### src/rtl/sdhci_rsp_pkg.sv
// Shared states, frame lengths and the CRC7 step for the SD CMD-line response path.
package sdhci_rsp_pkg;

  typedef enum logic [1:0] {
    ST_IDLE,
    ST_WAIT_START,
    ST_RECEIVE,
    ST_DONE
  } rsp_state_e;

  localparam int unsigned RspShortLen = 48;
  localparam int unsigned RspLongLen  = 136;
  localparam logic [6:0]  Crc7Poly    = 7'h09;

  function automatic logic [6:0] crc7_step(input logic [6:0] crc, input logic dat);
    logic fb;
    fb = dat ^ crc[6];
    return {crc[5:0], 1'b0} ^ (fb ? Crc7Poly : 7'h00);
  endfunction

endpackage

### src/rtl/sdhci_crc7.sv
// Serial CRC7 (x^7+x^3+1), one bit per enabled cycle; clear takes effect in the same cycle
// as an enabled bit so a frame can be seeded and fed at once. No backpressure.
module sdhci_crc7
  import sdhci_rsp_pkg::*;
(
  input  logic       clk_i,
  input  logic       rst_ni,
  input  logic       clr_i,
  input  logic       en_i,
  input  logic       dat_i,
  output logic [6:0] crc_o
);

  logic [6:0] crc_q, crc_d, base;

  always_comb begin
    base  = clr_i ? 7'h00 : crc_q;
    crc_d = base;
    if (en_i) crc_d = crc7_step(base, dat_i);
  end

  always_ff @(posedge clk_i or negedge rst_ni) begin
    if (!rst_ni) crc_q <= 7'h00;
    else         crc_q <= crc_d;
  end

  assign crc_o = crc_q;

endmodule

### src/rtl/sdhci_rsp_receiver.sv
// SD CMD-line response receiver: hunts the start bit within Ncr, deserialises 48/136-bit frames.
// done_o one cycle after the end bit; the card cannot be stalled, so there is no backpressure.
module sdhci_rsp_receiver
  import sdhci_rsp_pkg::*;
#(
  parameter int unsigned TimeoutCycles = 64
) (
  input  logic         clk_i,
  input  logic         rst_ni,
  input  logic         start_i,
  input  logic         long_i,
  input  logic         check_crc_i,
  input  logic         check_index_i,
  input  logic [5:0]   expected_index_i,
  input  logic         sd_cmd_i,
  output logic         busy_o,
  output logic         done_o,
  output logic [119:0] rsp_o,
  output logic [5:0]   index_o,
  output logic         timeout_err_o,
  output logic         crc_err_o,
  output logic         end_bit_err_o,
  output logic         index_err_o
);

  localparam int unsigned WaitW   = $clog2(TimeoutCycles + 1);
  localparam logic [WaitW-1:0] WaitMax = WaitW'(TimeoutCycles);
  localparam logic [7:0] ShortLen     = 8'(RspShortLen);
  localparam logic [7:0] LongLen      = 8'(RspLongLen);
  localparam logic [7:0] ShortCrcLast = 8'(RspShortLen - 8);
  localparam logic [7:0] LongCrcFirst = 8'(RspLongLen - 127);
  localparam logic [7:0] LongCrcLast  = 8'(RspLongLen - 8);

  rsp_state_e       state_q, state_d;
  logic [WaitW-1:0] wait_q, wait_d;
  logic [7:0]       bitcnt_q, bitcnt_d, bit_num, frame_len;
  // sr_q[k] holds frame bit k+1 once the end bit arrives; the start/transmission bits fall off.
  logic [132:0]     sr_q, sr_d;
  logic             long_q, long_d, chk_crc_q, chk_crc_d, chk_idx_q, chk_idx_d;
  logic [5:0]       exp_idx_q, exp_idx_d, index_q, index_d;
  logic [119:0]     rsp_q, rsp_d;
  logic             tmo_q, tmo_d, crc_err_q, crc_err_d, end_err_q, end_err_d, idx_err_q, idx_err_d;
  logic             crc_clr, crc_en;
  logic [6:0]       crc_val;

  sdhci_crc7 u_crc7 (
    .clk_i  (clk_i),
    .rst_ni (rst_ni),
    .clr_i  (crc_clr),
    .en_i   (crc_en),
    .dat_i  (sd_cmd_i),
    .crc_o  (crc_val)
  );

  always_comb begin
    state_d   = state_q;
    wait_d    = wait_q;
    bitcnt_d  = bitcnt_q;
    sr_d      = sr_q;
    long_d    = long_q;
    chk_crc_d = chk_crc_q;
    chk_idx_d = chk_idx_q;
    exp_idx_d = exp_idx_q;
    rsp_d     = rsp_q;
    index_d   = index_q;
    tmo_d     = tmo_q;
    crc_err_d = crc_err_q;
    end_err_d = end_err_q;
    idx_err_d = idx_err_q;
    crc_clr   = 1'b0;
    crc_en    = 1'b0;
    bit_num   = bitcnt_q + 8'd1;
    frame_len = long_q ? LongLen : ShortLen;

    case (state_q)
      ST_IDLE: begin
        if (start_i) begin
          long_d    = long_i;
          chk_crc_d = check_crc_i;
          chk_idx_d = check_index_i;
          exp_idx_d = expected_index_i;
          tmo_d     = 1'b0;
          crc_err_d = 1'b0;
          end_err_d = 1'b0;
          idx_err_d = 1'b0;
          wait_d    = '0;
          crc_clr   = 1'b1;
          state_d   = ST_WAIT_START;
        end
      end
      ST_WAIT_START: begin
        if (!sd_cmd_i) begin
          bitcnt_d = 8'd1;
          sr_d     = {sr_q[131:0], 1'b0};
          crc_en   = !long_q;
          state_d  = ST_RECEIVE;
        end else begin
          wait_d = wait_q + WaitW'(1);
          if (wait_d == WaitMax) begin
            tmo_d   = 1'b1;
            state_d = ST_DONE;
          end
        end
      end
      ST_RECEIVE: begin
        bitcnt_d = bit_num;
        crc_en   = long_q ? (bit_num >= LongCrcFirst && bit_num <= LongCrcLast)
                          : (bit_num <= ShortCrcLast);
        if (bit_num == frame_len) begin
          end_err_d = !sd_cmd_i;
          crc_err_d = chk_crc_q && (crc_val != sr_q[6:0]);
          idx_err_d = chk_idx_q && !long_q && (sr_q[44:39] != exp_idx_q);
          rsp_d     = long_q ? sr_q[126:7] : {88'h0, sr_q[38:7]};
          index_d   = long_q ? sr_q[132:127] : sr_q[44:39];
          state_d   = ST_DONE;
        end else begin
          sr_d = {sr_q[131:0], sd_cmd_i};
        end
      end
      ST_DONE: state_d = ST_IDLE;
      default: state_d = ST_IDLE;
    endcase
  end

  always_ff @(posedge clk_i or negedge rst_ni) begin
    if (!rst_ni) begin
      state_q   <= ST_IDLE;
      wait_q    <= '0;
      bitcnt_q  <= 8'd0;
      sr_q      <= '0;
      long_q    <= 1'b0;
      chk_crc_q <= 1'b0;
      chk_idx_q <= 1'b0;
      exp_idx_q <= 6'd0;
      rsp_q     <= '0;
      index_q   <= 6'd0;
      tmo_q     <= 1'b0;
      crc_err_q <= 1'b0;
      end_err_q <= 1'b0;
      idx_err_q <= 1'b0;
    end else begin
      state_q   <= state_d;
      wait_q    <= wait_d;
      bitcnt_q  <= bitcnt_d;
      sr_q      <= sr_d;
      long_q    <= long_d;
      chk_crc_q <= chk_crc_d;
      chk_idx_q <= chk_idx_d;
      exp_idx_q <= exp_idx_d;
      rsp_q     <= rsp_d;
      index_q   <= index_d;
      tmo_q     <= tmo_d;
      crc_err_q <= crc_err_d;
      end_err_q <= end_err_d;
      idx_err_q <= idx_err_d;
    end
  end

  assign busy_o        = (state_q == ST_WAIT_START) || (state_q == ST_RECEIVE);
  assign done_o        = (state_q == ST_DONE);
  assign rsp_o         = rsp_q;
  assign index_o       = index_q;
  assign timeout_err_o = tmo_q;
  assign crc_err_o     = crc_err_q;
  assign end_bit_err_o = end_err_q;
  assign index_err_o   = idx_err_q;

endmodule

### config.mk
export PLATFORM = ihp-sg13g2
export DESIGN_NAME = sdhci_rsp_receiver
export DESIGN_NICKNAME = d
export VERILOG_FILES = /design/src/rtl/sdhci_rsp_pkg.sv /design/src/rtl/sdhci_crc7.sv /design/src/rtl/sdhci_rsp_receiver.sv
export SDC_FILE = /design/constraint.sdc
export NUM_CORES = 1
export LEC_CHECK = 0
export BUFFER_PORTS_ARGS = -buffer_cell sg13g2_buf_4
export CORE_AREA = 30 30 238 241
export CTS_CLUSTER_SIZE = 6
export DETAILED_ROUTE_END_ITERATION = 12
export DIE_AREA = 0 0 268 271
export PLACE_DENSITY = 0.77
export SLEW_MARGIN = 5
export SYNTH_ARGS = -nofsm -noshare
export SYNTH_HDL_FRONTEND = slang
export SYNTH_SLANG_ARGS = --single-unit
export TNS_END_PERCENT = 30
### constraint.sdc
create_clock -name clk_i -period 4.1 [get_ports clk_i]
set_clock_uncertainty 0.2 [all_clocks]
set_input_delay 0.41 -clock clk_i [delete_from_list [all_inputs] [get_ports clk_i]]
set_output_delay 0.41 -clock clk_i [all_outputs]
set_load 0.005 [all_outputs]
## After elaboration in Yosys (flattened, before gate mapping)

Index checks and enable logic that the tools add are counted.

| word-level totals | value |
|---|---|
| memories kept | 0 |
| register bits | 296 |
| word-level logic and storage cells | 89 |
| latch bits | 0 |
| output and inout port bits | 132 |
| memory bits (read-only) | 0 |
| input port bits | 13 |
| bits in writable memories | 0 |

| cells by class | value |
|---|---|
| equality and inequality tests | 14 |
| mux-type cells | 34 |
| $mul | 0 |
| divide/modulo/power cells | 0 |
| shifts and indexed selects | 0 |
| $lt $le $gt $ge | 3 |
| bitwise operators | 2 |
| add/sub/neg operators | 2 |
| reductions and logical operators | 19 |

Operator list:

| cell | number |
|---|---|
| 133-bit two-way mux | 2 |
| 133-bit case mux with 2 select lines | 1 |
| 120-bit two-way mux | 1 |
| 7-bit two-way mux | 4 |
| 8-bit two-way mux | 2 |
| 8-bit case mux with 2 select lines | 1 |
| 7-bit case mux with 2 select lines | 1 |
| 2-bit != test, second input constant | 6 |
| 3-bit AND reduction | 4 |
| 1-bit two-way mux | 10 |
| 1-bit case mux with 2 select lines | 5 |
| 8-bit by 1-bit adder with 8-bit output, second input constant | 1 |
| 8-bit equality test | 1 |
| 8-bit by 4-bit greater-or-equal comparator with 1-bit output, second input constant | 1 |
| 8-bit by 6-bit less-or-equal comparator with 1-bit output, second input constant | 1 |
| 8-bit less-or-equal comparator, second input constant | 1 |
| 2-bit two-way mux | 4 |
| 2-bit case mux with 4 select lines | 1 |
| 7-bit by 1-bit adder with 7-bit output, second input constant | 1 |
| 7-bit equality test, second input constant | 1 |
| 7-bit != test | 1 |
| 7-bit XOR | 1 |
| 6-bit two-way mux | 1 |
| 6-bit != test | 1 |
| other kinds (12) | 21 |

## Longest topological paths before layout

Gate-level depths: netlist (run 1).

| logic depth | value |
|---|---|
| depth in word-level cells | 7 |
| depth in mapped cells | 10 |
| depth with buffers taken out | 5 |

## Modules after synthesis

From an unflattened synthesis (run 1), not the netlist that was laid out.

| second synthesis, totals | value |
|---|---|
| cell total of the unflattened synthesis | 1666 |
| area total of the unflattened synthesis | 28870.7 µm² |

By module, submodules not included:

| module | area an instance (µm²) | sequential area each (µm²) | cells an instance | times used |
|---|---|---|---|---|
| sdhci_rsp_receiver | 28251.9 | 14157.8 | 1630 | 1 |
| sdhci_crc7 | 618.7 | 342.9 | 36 | 1 |

## Worst setup path before layout (run 1)

OpenSTA, ideal clock, no wires.

| timing path | value |
|---|---|
| path type | register to register |
| start point | reg bitcnt_q[3] |
| end point | reg sr_q[1] |
| stages on the path, launching flop included | 10 |
| period minus slack after synthesis | 1.690 ns |
| data required time | 3.778 ns |
| arrival | 1.368 ns |
| setup time | 0.122 ns |
| slack | 2.410 ns |
| path buffers | 4 |
| cells stage by stage | dfrbpq_1 -> buf_16 -> nand4_1 -> nor4_2 -> o21ai_1 -> a221oi_1 -> buf_8 -> buf_16 -> buf_16 -> mux2_1 |

| between the ends | value |
|---|---|
| word-level cells in the longest chain between the ends | 4 |

Ends and longest elaborated chain:

| what | line | RTL |
|---|---|---|
| from (decl) | sdhci_rsp_receiver.sv:36 | `logic [7:0] bitcnt_q, bitcnt_d, bit_num, frame_len;` |
| from (signal assigned) | sdhci_rsp_receiver.sv:144 | `bitcnt_q <= bitcnt_d;` |
| 8-bit by 1-bit adder with 8-bit output | sdhci_rsp_receiver.sv:72 | `bit_num = bitcnt_q + 8'd1;` |
| 8-bit equality test | sdhci_rsp_receiver.sv:109 | `if (bit_num == frame_len) begin` |
| 2-bit != test (no line) | -- |  |
| 3-bit AND reduction (no line) | -- |  |
| to (signal assigned) | sdhci_rsp_receiver.sv:145 | `sr_q <= sr_d;` |
| to (decl) | sdhci_rsp_receiver.sv:38 | `logic [132:0] sr_q, sr_d;` |

Every way passes these cells.
A chain may end at the register's enable or synchronous reset.

## Final worst setup path (run 1)

| timing path | value |
|---|---|
| start point | reg bitcnt_q[1] |
| end point | reg rsp_q[13], in the netlist rsp_o[13] |

| between the ends | value |
|---|---|
| word-level cells in the longest chain between the ends | 3 |

Ends and longest elaborated chain:

| what | line | RTL |
|---|---|---|
| 8-bit by 1-bit adder with 8-bit output | sdhci_rsp_receiver.sv:72 |  |
| 8-bit equality test | sdhci_rsp_receiver.sv:109 |  |
| 2-bit AND reduction (no line) | -- |  |
| to (signal assigned) | sdhci_rsp_receiver.sv:150 | `rsp_q <= rsp_d;` |
| to (decl) | sdhci_rsp_receiver.sv:41 | `logic [119:0] rsp_q, rsp_d;` |

Every way passes these cells.

==> results.py, run 1 <==
metrics = {
    "synth": {
        "synth_compound_area_frac": 0.01582,
        "ys_top_cells_by_count": "dfrbpq_1 (296), mux2_1 (282), and2_1 (95)",
        "syn_inst": 874,
        "syn-cell-area_sq_mm": 0.02340,
        "synth-seq-cells": 296,
        "synth-xor-area-share": 0.01179,
        "yosysMostFrequentCell": "dfrbpq_1",
        "synth_top_cell_by_area": "dfrbpq_1",
        "ys_warn_count": 1,
        "syn_avg_cell_area_sq_um": 26.77,
        "ys.flop_type": "dfrbpq_1",
        "synth.area.top_cells": "dfrbpq_1 (62%), mux2_1 (22%), buf_16 (4.1%), and2_1 (3.7%), buf_8 (1.4%)",
        "ys_types": 30,
        "synth_mux_area_frac": 0.2204,
        "synth_comb_area_leader": "multiplexers",
        "synth_nets": 887,
        "yosysSeqAreaShare": 0.6198,
        "synth-simple-area-share": 0.06739,
        "yosysTopAreaCellShare": 0.6198,
    },
    "final_layout": {
        "final_nets": 1145,
        "drive_above_1_share": 0.1909,
        "area_delta_synth_final_pct": 17.94,
        "n_antenna_cell": 0,
    },
    "worst_setup_path": {
        "worstPathMaxFanout": 8,
        "cpPeakStageDelay_ns": 0.58,
        "r2r-start": "bitcnt_q[1]",
        "crit_family": "compound AO/OA/AOI/OAI gates",
        "path_cells": "nand4_1 > nor4_2 > o21ai_1 > a221oi_1 > buf_2 > buf_1 > buf_1 > mux2_1",
        "cp_common_cell": "buf_1",
        "cp.buffers_inverters": 3,
        "cp-end-kind": "flop",
        "critPathArrivalTime_ns": 2.64,
        "cp-start-kind": "flop",
        "cpMaxStageDelayCell": "a221oi_1",
        "crit_type": "reg -> reg",
        "required_ns": 4.10,
        "worstSetupStartpoint": "bitcnt_q[1]",
    },
    "placement": {
        "place.gp.congestion": 0.5250,
        "port_buffers": 144,
        "dp_hpwl_mm": 27.03,
    },
    "floorplan": {
        "die_h_um": 271,
        "die_x_um": 268,
        "core_sq_mm": 0.04311,
        "pin_count": 145,
        "dieArea_sq_mm": 0.07263,
        "taps": 0,
        "start_util": 0.5427,
        "fp-row-count": 55,
    },
    "timing": {
        "slew_viol_final": 0,
        "drv_fanout": 0,
        "setup_violations": 0,
        "rsz0062_at_grt": "false",
        "min_period_over_period": 0.6444,
        "tns_ns": 0,
        "maxSlewHeadroom": 0.7366,
        "min_period_ns": 2.642,
        "worstMarginPinSlew_ns": 0.6604,
        "hold_viol": 0,
        "max_freq_mhz": 378.5,
        "worst_hold_slack_ns": 0.07029,
    },
    "min_path": {
        "min_path_type": "in -> reg",
        "hp-start": "long_i",
    },
    "status": {
        "status": "complete, no violations",
    },
    "clocking": {
        "cts_tree": "built",
        "cts-buffers-inserted": 59,
        "cts_sinks": 296,
        "clock_tree.root_cell": "buf_8",
        "htreeDepth": 3,
        "clk_latency_ns": 0.32,
        "cts_setup_buffers": 0,
        "clkTransAtPathRegs_ns": 0.02,
        "hold_buffers": 0,
        "cts_buffer_depth": 3,
        "cts_resized": 0,
    },
    "job": {
        "max_cap_viol_count": 0,
    },
    "detailed_routing": {
        "remaining_drc_errors": 0,
        "vias": 7010,
        "postRouteAntennaNets": 0,
        "firstDrtPassIters": 4,
        "route.detailed.wl_per_inst_um": 31.42,
        "wirelength_mm": 35.72,
        "drt_iter0_markers": 319,
        "via_per_inst": 6.165,
    },
    "power_and_ir_drop": {
        "power_w": 0.008542,
        "power_switching_w": 0.001538,
        "seq_power_share": 0.511,
        "p_per_area_mw_per_mm2": 309.6,
        "internal_power_w": 0.007003,
        "pwr-share-clk": 0.356,
        "swShare": 0.1801,
        "combPwrFrac": 0.134,
        "power.leakage_nw": 1223,
        "vdd_drop_max_mv": 2.446,
    },
    "global_route": {
        "grt_remaining_overflow": 0,
        "grt_pass1_vias": 7682,
        "grt_pass1_wl_mm": 54.71,
        "grt_max_degree": 9,
        "grt_usage": 0.06374,
        "antenna_found_initial": 0,
    },
}
[sequential cells by signal (all words and copies together) (netlist names), 2 cells and up]
register      flops
state_q           2
bitcnt_q          8
sr_q            133
wait_q            7
exp_idx_q         6
u_crc7.crc_o      7
rsp_o           120
index_o           6
[power groups by stage]
stage                     clock (W)  sequential (W)  combinational (W)
after floorplan                   0         0.00434            0.00127
after global placement            0         0.00439            0.00113
after detailed placement          0         0.00440            0.00115
after CTS                   0.00307         0.00437            0.00115
after global routing        0.00316         0.00439            0.00123
final                       0.00304         0.00436            0.00114
[cell families (layout without fill, tap and decap cells)]
family | after synthesis | in the layout
AO/OA/AOI/OAI | 36 | 36
XOR/XNOR | 19 | 19
buffers and inverters | 66 | 329
flip-flops | 296 | 296
multiplexers | 284 | 284
AND/OR/NAND/NOR | 173 | 173
[path summary, 6_finish.rpt]
path	end	slack [ns]	cells after the start
max reg2reg	rsp_o[13]	1.46	8
min in group asynchronous	rsp_o[85]	0.11	1
max	rsp_o[13]	1.46	8
max in group asynchronous	sr_q[12]	2.61	5
min reg2reg	bitcnt_q[5]	0.09	1
min	long_q	0.07	3
[cell usage in the layout (no fill, tap or decap), types with 7 or more instances in the layout]
cell type  count
nand2_1       13
buf_1        111
buf_8          9
a21oi_1       10
o21ai_1       15
buf_4        144
nor3_1         7
xnor2_1        8
xor2_1        11
nand3_1       10
buf_16        56
nor2_1        15
dfrbpq_1     296
and2_1        95
nor2b_1       12
mux2_1       282
[worst reg2reg max path, stage by stage (launching register included)]
cell      delay [ns]
dfrbpq_1        0.25
nand4_1         0.25
nor4_2          0.15
o21ai_1         0.15
a221oi_1        0.58
buf_2           0.28
buf_1           0.21
buf_1           0.24
mux2_1          0.20
[routing by layer]
layer   vias to the layer above  wire length [um]  track usage
Metal5                        -                 0            0
Metal4                        0               388     0.001072
Metal3                       54             16760       0.1087
Metal2                     3162             18580       0.1494
Metal1                     3794                 -            -
[through the flow]
step             util  setup slack (ns)  cell area (sq um)  instances
4_1_cts        0.6401             1.425              27590       1137
6_report       0.6401             1.458              27590       1137
3_5_place_dp   0.5760             1.396              24830       1071
2_1_floorplan       -             2.410              23400        874
3_3_place_gp   0.5760             1.548              24830       1071
5_1_grt        0.6401             1.240              27590       1137
[layout make-up]
type,count,area (sq um)
inverters,5,27.22
flip-flops and latches,296,14500
fillers,1861,15520
repair buffers,258,2923
clock inverters,1,10.89
multi-input cells,512,7379
clock buffers,65,2752
No activity file was read; power rests on OpenSTA's default activity.
==> run 2: changes to the inputs <==
==> constraint.sdc (replaced) <==
create_clock -name clk_i -period 2.55 [get_ports clk_i]
set_clock_uncertainty 0.2 [all_clocks]
set_input_delay 0.255 -clock clk_i [delete_from_list [all_inputs] [get_ports clk_i]]
set_output_delay 0.255 -clock clk_i [all_outputs]
set_load 0.005 [all_outputs]
==> run 2 against run 1 <==
Against the previous run:
- power grew 61%
- cell count rose by 1.8%
- hold slack got worse by 0.0077 ns
- clock power is 61% higher
- via count is 0.34% lower
- critical path type unchanged
- non-clock buffer count increased by 20
- die area stayed put
- utilization grew 0.56 points
- first-iteration DRC count down 3.4%
==> results.py, run 2 (synthesis gave the netlist of run 1 again) <==
metrics = {
    "floorplan": {
        "taps": 0,
        "die_h_um": 271,
        "core_sq_mm": 0.04311,
        "pin_count": 145,
        "fp-row-count": 55,
        "dieArea_sq_mm": 0.07263,
        "die_x_um": 268,
        "start_util": 0.5427,
    },
    "global_route": {
        "grt_pass1_wl_mm": 55.32,
        "antenna_found_initial": 0,
        "grt_pass1_vias": 7765,
        "grt_usage": 0.06508,
        "grt_max_degree": 9,
        "grt_remaining_overflow": 0,
    },
    "worst_setup_path": {
        "crit_type": "reg -> reg",
        "cp.depth": 9,
        "cpPeakStageDelay_ns": 0.26,
        "crit_family": "buffers and inverters",
        "worstPathMaxFanout": 8,
        "cp-start-kind": "flop",
        "cp-end-kind": "flop",
        "path_cells": "buf_1 > nand4_1 > nor4_2 > o21ai_1 > a221oi_1 > buf_2 > buf_1 > buf_1 > mux2_1",
        "critPathArrivalTime_ns": 2.23,
        "required_ns": 2.55,
        "cpMaxStageDelayCell": "a221oi_1",
        "cp.buffers_inverters": 4,
        "reg2regPathDepth": 9,
        "cp_common_cell": "buf_1",
    },
    "detailed_routing": {
        "route.metal4.wl_um": 486,
        "remaining_drc_errors": 0,
        "wl_metal2_mm": 19.35,
        "firstDrtPassIters": 4,
        "via_per_inst": 6.038,
        "postRouteAntennaNets": 0,
        "wl_metal3_mm": 16.29,
        "drt_iter0_markers": 308,
        "route.detailed.wl_per_inst_um": 31.23,
        "wirelength_mm": 36.13,
        "vias": 6986,
    },
    "clocking": {
        "clk_latency_ns": 0.32,
        "clkTransAtPathRegs_ns": 0.02,
        "cts_tree": "built",
        "cts_resized": 0,
        "htreeDepth": 3,
        "cts_sinks": 296,
        "cts-buffers-inserted": 59,
        "clock_tree.root_cell": "buf_8",
        "cts_buffer_depth": 3,
    },
    "timing": {
        "rsz0062_at_grt": "false",
        "slew_viol_final": 0,
        "setup_violations": 0,
        "worst_hold_slack_ns": 0.06262,
        "worstMarginPinSlew_ns": 0.6649,
        "maxSlewHeadroom": 0.7348,
        "hold_viol": 0,
        "tns_ns": 0,
        "min_period_ns": 2.234,
        "min_period_over_period": 0.8760,
        "drv_fanout": 0,
        "max_freq_mhz": 447.7,
    },
    "power_and_ir_drop": {
        "pwr-share-clk": 0.355,
        "p_per_area_mw_per_mm2": 494.5,
        "swShare": 0.1805,
        "combPwrFrac": 0.135,
        "power_switching_w": 0.002485,
        "vdd_drop_max_mv": 6.994,
        "internal_power_w": 0.01128,
        "seq_power_share": 0.510,
        "power.leakage_nw": 1200,
    },
    "final_layout": {
        "n_antenna_cell": 0,
        "fill_cells": 1922,
        "fin_cells": 1157,
        "top_register": "sr_q",
        "final_nets": 1165,
        "layout_commonest_cell": "dfrbpq_1",
        "drive_above_1_share": 0.1910,
        "area_delta_synth_final_pct": 18.98,
        "largest_reg_flops": 133,
        "layout_common_cells": "dfrbpq_1 (296), mux2_1 (282), buf_4 (144)",
    },
    "placement": {
        "dp_cells": 1081,
        "port_buffers": 144,
        "place.gp.congestion": 0.5243,
        "dp_hpwl_mm": 27.15,
    },
    "min_path": {
        "min_path_cells": 5,
        "min_path_type": "in -> reg",
    },
    "status": {
        "status": "complete, no violations",
    },
    "job": {
        "max_cap_viol_count": 0,
    },
}
run 2: cell count changes in the layout (fill, tap and decap cells not counted):
cell	before	now
buf_1	111	117
buf_2	3	7
dlygate4sd3_1	0	10
run 2: worst register-to-register path, stage delays in order (launching register included):
cell	delay, ns
dfrbpq_1	0.21
buf_1	0.14
nand4_1	0.22
nor4_2	0.13
o21ai_1	0.14
a221oi_1	0.26
buf_2	0.18
buf_1	0.18
buf_1	0.23
mux2_1	0.22
run 2: path summary, 6_finish.rpt:
path,startpoint,to,slack [ns]
hold / removal,start_i,wait_q[2],0.06
max in group asynchronous,rst_ni,rsp_o[16],1.37
hold reg to reg,bitcnt_q[5],bitcnt_q[5],0.09
setup reg to reg,bitcnt_q[3],rsp_o[12],0.32
setup / recovery,bitcnt_q[3],rsp_o[12],0.32
min in group asynchronous,rst_ni,sr_q[72],0.09
run 2: repair_timing:
item / 4_1_cts / 5_1_grt
setup endpoints to repair: 0 / 0
setup buffers: 0 / 0
hold endpoints to repair: 10 / 0
hold buffers: 10 / 0
run 2: routing by layer:
layer	vias up	global-route usage	part of all wire
Metal5	-	0	0
Metal4	0	0.001012	0.013
Metal3	61	0.1056	0.45
Metal2	3092	0.1596	0.54
Metal1	3833	-	-
run 2: power by group through the flow:
stage	clock (W)	combinational [W]	sequential, W
detailed placement	0	0.00185	0.00708
global route	0.00510	0.00200	0.00706
CTS	0.00493	0.00188	0.00703
finish	0.00488	0.00186	0.00702
floorplan	0	0.00205	0.00697
global placement	0	0.00183	0.00707
run 2: final cells by class:
type	instances	area (sq um)	area share
flip-flops and latches	296	14500	0.5209
clock buffers	65	2752	0.09888
multi-input cells	512	7379	0.2651
inverters	5	27.22	0.0009777
clock inverters	1	10.89	0.0003911
repair buffers	278	3166	0.1137
run 2: through the flow:
stage	area [sq um]	util	worst slack, ns	total power [W]
after global placement	24910	0.5778	0.4101	0.008898
after global routing	27840	0.6457	0.1302	0.01417
after detailed placement	24910	0.5778	0.2900	0.008928
final	27840	0.6457	0.3161	0.01376
after floorplan	23400	-	0.8604	0.009023
after CTS	27840	0.6457	0.2862	0.01383
==> run 3: changes to the inputs <==
--- a/config.mk
+++ b/config.mk
@@ -10,6 +10,7 @@
 export CTS_CLUSTER_SIZE = 6
 export DETAILED_ROUTE_END_ITERATION = 12
 export DIE_AREA = 0 0 268 271
+export MAX_ROUTING_LAYER = Metal4
 export PLACE_DENSITY = 0.77
 export SLEW_MARGIN = 5
 export SYNTH_ARGS = -nofsm -noshare
==> run 3 against run 2 <==
Against the previous run:
- non-clock buffer count did not move
- cell count did not move
- sequential power about the same
- fmax is essentially flat
- clock power about the same
- power hardly changed
- count of clock-buffer cells in the layout unchanged
- setup slack worse by 0.00094 ns
- hold slack improved by 0.0052 ns
- die area stayed put
==> results.py, run 3 (synthesis gave the netlist of run 1 again) <==
metrics = {
    "worst_setup_path": {
        "worstSetupStartpoint": "bitcnt_q[3]",
        "crit_type": "reg -> reg",
        "r2r-start": "bitcnt_q[3]",
        "worstPathMaxFanout": 8,
        "cp-end-kind": "flop",
        "critPathArrivalTime_ns": 2.24,
        "cp-start-kind": "flop",
        "required_ns": 2.56,
    },
    "final_layout": {
        "n_antenna_cell": 0,
        "top_register": "sr_q",
        "layout_common_cells": "dfrbpq_1 (296), mux2_1 (282), buf_4 (144)",
        "area_delta_synth_final_pct": 18.98,
        "largest_reg_flops": 133,
        "layout_commonest_cell": "dfrbpq_1",
        "fill_cells": 1922,
        "final_core_util": 0.6457,
        "final_nets": 1165,
        "multi_input_area_sq_mm": 0.007379,
        "drive_above_1_share": 0.1910,
        "seq_area_sq_mm": 0.01450,
    },
    "global_route": {
        "grt_usage": 0.09007,
        "grt_remaining_overflow": 0,
        "grt_max_degree": 9,
        "grt_pass1_wl_mm": 55.40,
        "antenna_found_initial": 0,
        "grt_pass1_vias": 7775,
    },
    "timing": {
        "min_period_ns": 2.235,
        "maxSlewHeadroom": 0.7347,
        "drv_fanout": 0,
        "setup_violations": 0,
        "rsz0062_at_grt": "false",
        "max_freq_mhz": 447.5,
        "worstMarginPinSlew_ns": 0.6651,
        "slew_viol_final": 0,
        "min_period_over_period": 0.8764,
        "tns_ns": 0,
        "hold_viol": 0,
    },
    "clocking": {
        "cts_buffer_depth": 3,
        "clkTransAtPathRegs_ns": 0.02,
        "cts_tree": "built",
        "htreeDepth": 3,
        "clk_latency_ns": 0.32,
        "cts_resized": 0,
        "cts-buffers-inserted": 59,
        "hold_buffers": 10,
        "cts_sinks": 296,
        "clock_tree.root_cell": "buf_8",
        "cts_setup_buffers": 0,
    },
    "floorplan": {
        "dieArea_sq_mm": 0.07263,
        "taps": 0,
        "pin_count": 145,
        "start_util": 0.5427,
        "core_sq_mm": 0.04311,
        "die_x_um": 268,
        "fp-row-count": 55,
        "die_h_um": 271,
    },
    "job": {
        "max_cap_viol_count": 0,
    },
    "detailed_routing": {
        "route.detailed.wl_per_inst_um": 31.21,
        "postRouteAntennaNets": 0,
        "via_per_inst": 6.069,
        "route.metal4.wl_um": 337,
        "remaining_drc_errors": 0,
        "firstDrtPassIters": 4,
        "drt_iter0_markers": 300,
        "wirelength_mm": 36.12,
        "top_layer": "Metal4",
        "vias": 7022,
        "wl_metal2_mm": 19.49,
        "wl_metal3_mm": 16.29,
    },
    "placement": {
        "dp_hpwl_mm": 27.15,
        "port_buffers": 144,
        "place.gp.congestion": 0.6509,
    },
    "min_path": {
        "hp-start": "start_i",
        "min_path_type": "in -> reg",
    },
    "status": {
        "status": "complete, no violations",
    },
    "power_and_ir_drop": {
        "vdd_drop_max_mv": 7.000,
        "p_per_area_mw_per_mm2": 494.4,
        "power.leakage_nw": 1200,
    },
}
==> run 3: final timing paths <==
check / cells past startpoint / end / slack [ns]
min in group asynchronous: 2 / sr_q[72] / 0.10
setup reg to reg: 9 / rsp_o[76] / 0.32
max in group asynchronous: 5 / rsp_o[16] / 1.37
setup / recovery: 9 / rsp_o[76] / 0.32
hold reg to reg: 1 / bitcnt_q[5] / 0.09
hold / removal: 5 / wait_q[2] / 0.07
==> run 3: where the power goes <==
part / switching (W) / total [W] / internal (W)
clock network: 0.00146 / 0.00488 / 0.00342
logic: 0.000809 / 0.00186 / 0.00105
registers: 0.000217 / 0.00702 / 0.00681
==> run 3: final cells by class <==
type	instances	share of cell area
flip-flops and latches	296	0.5209
multi-input cells	512	0.2651
repair buffers	278	0.1137
clock buffers	65	0.09888
inverters	5	0.0009777
clock inverters	1	0.0003911
==> run 3: per-layer routing <==
layer,track usage,vias to the layer above
Metal5,-,-
Metal4,0.001072,0
Metal3,0.1055,67
Metal2,0.1592,3120
Metal1,-,3835
==> run 3: metrics by stage <==
step / std cells / total power, W / hold WS (ns) / instance area (sq um) / worst slack (ns)
after floorplan: 874 / 0.009023 / 0.08938 / 23400 / 0.8604
after global placement: 1081 / 0.008898 / 0.08693 / 24910 / 0.4101
after detailed placement: 1081 / 0.008928 / 0.08996 / 24910 / 0.2900
after CTS: 1157 / 0.01383 / 0.03149 / 27840 / 0.2862
after global routing: 1157 / 0.01416 / 0.05839 / 27840 / 0.1302
final: 1157 / 0.01376 / 0.06787 / 27840 / 0.3152
==> run 3: worst max-delay path, stage by stage (launching register included) <==
cell      delay (ns)
dfrbpq_1        0.21
buf_1           0.13
nand4_1         0.22
nor4_2          0.13
o21ai_1         0.15
a221oi_1        0.25
buf_2           0.18
buf_2           0.17
buf_1           0.25
mux2_1          0.21
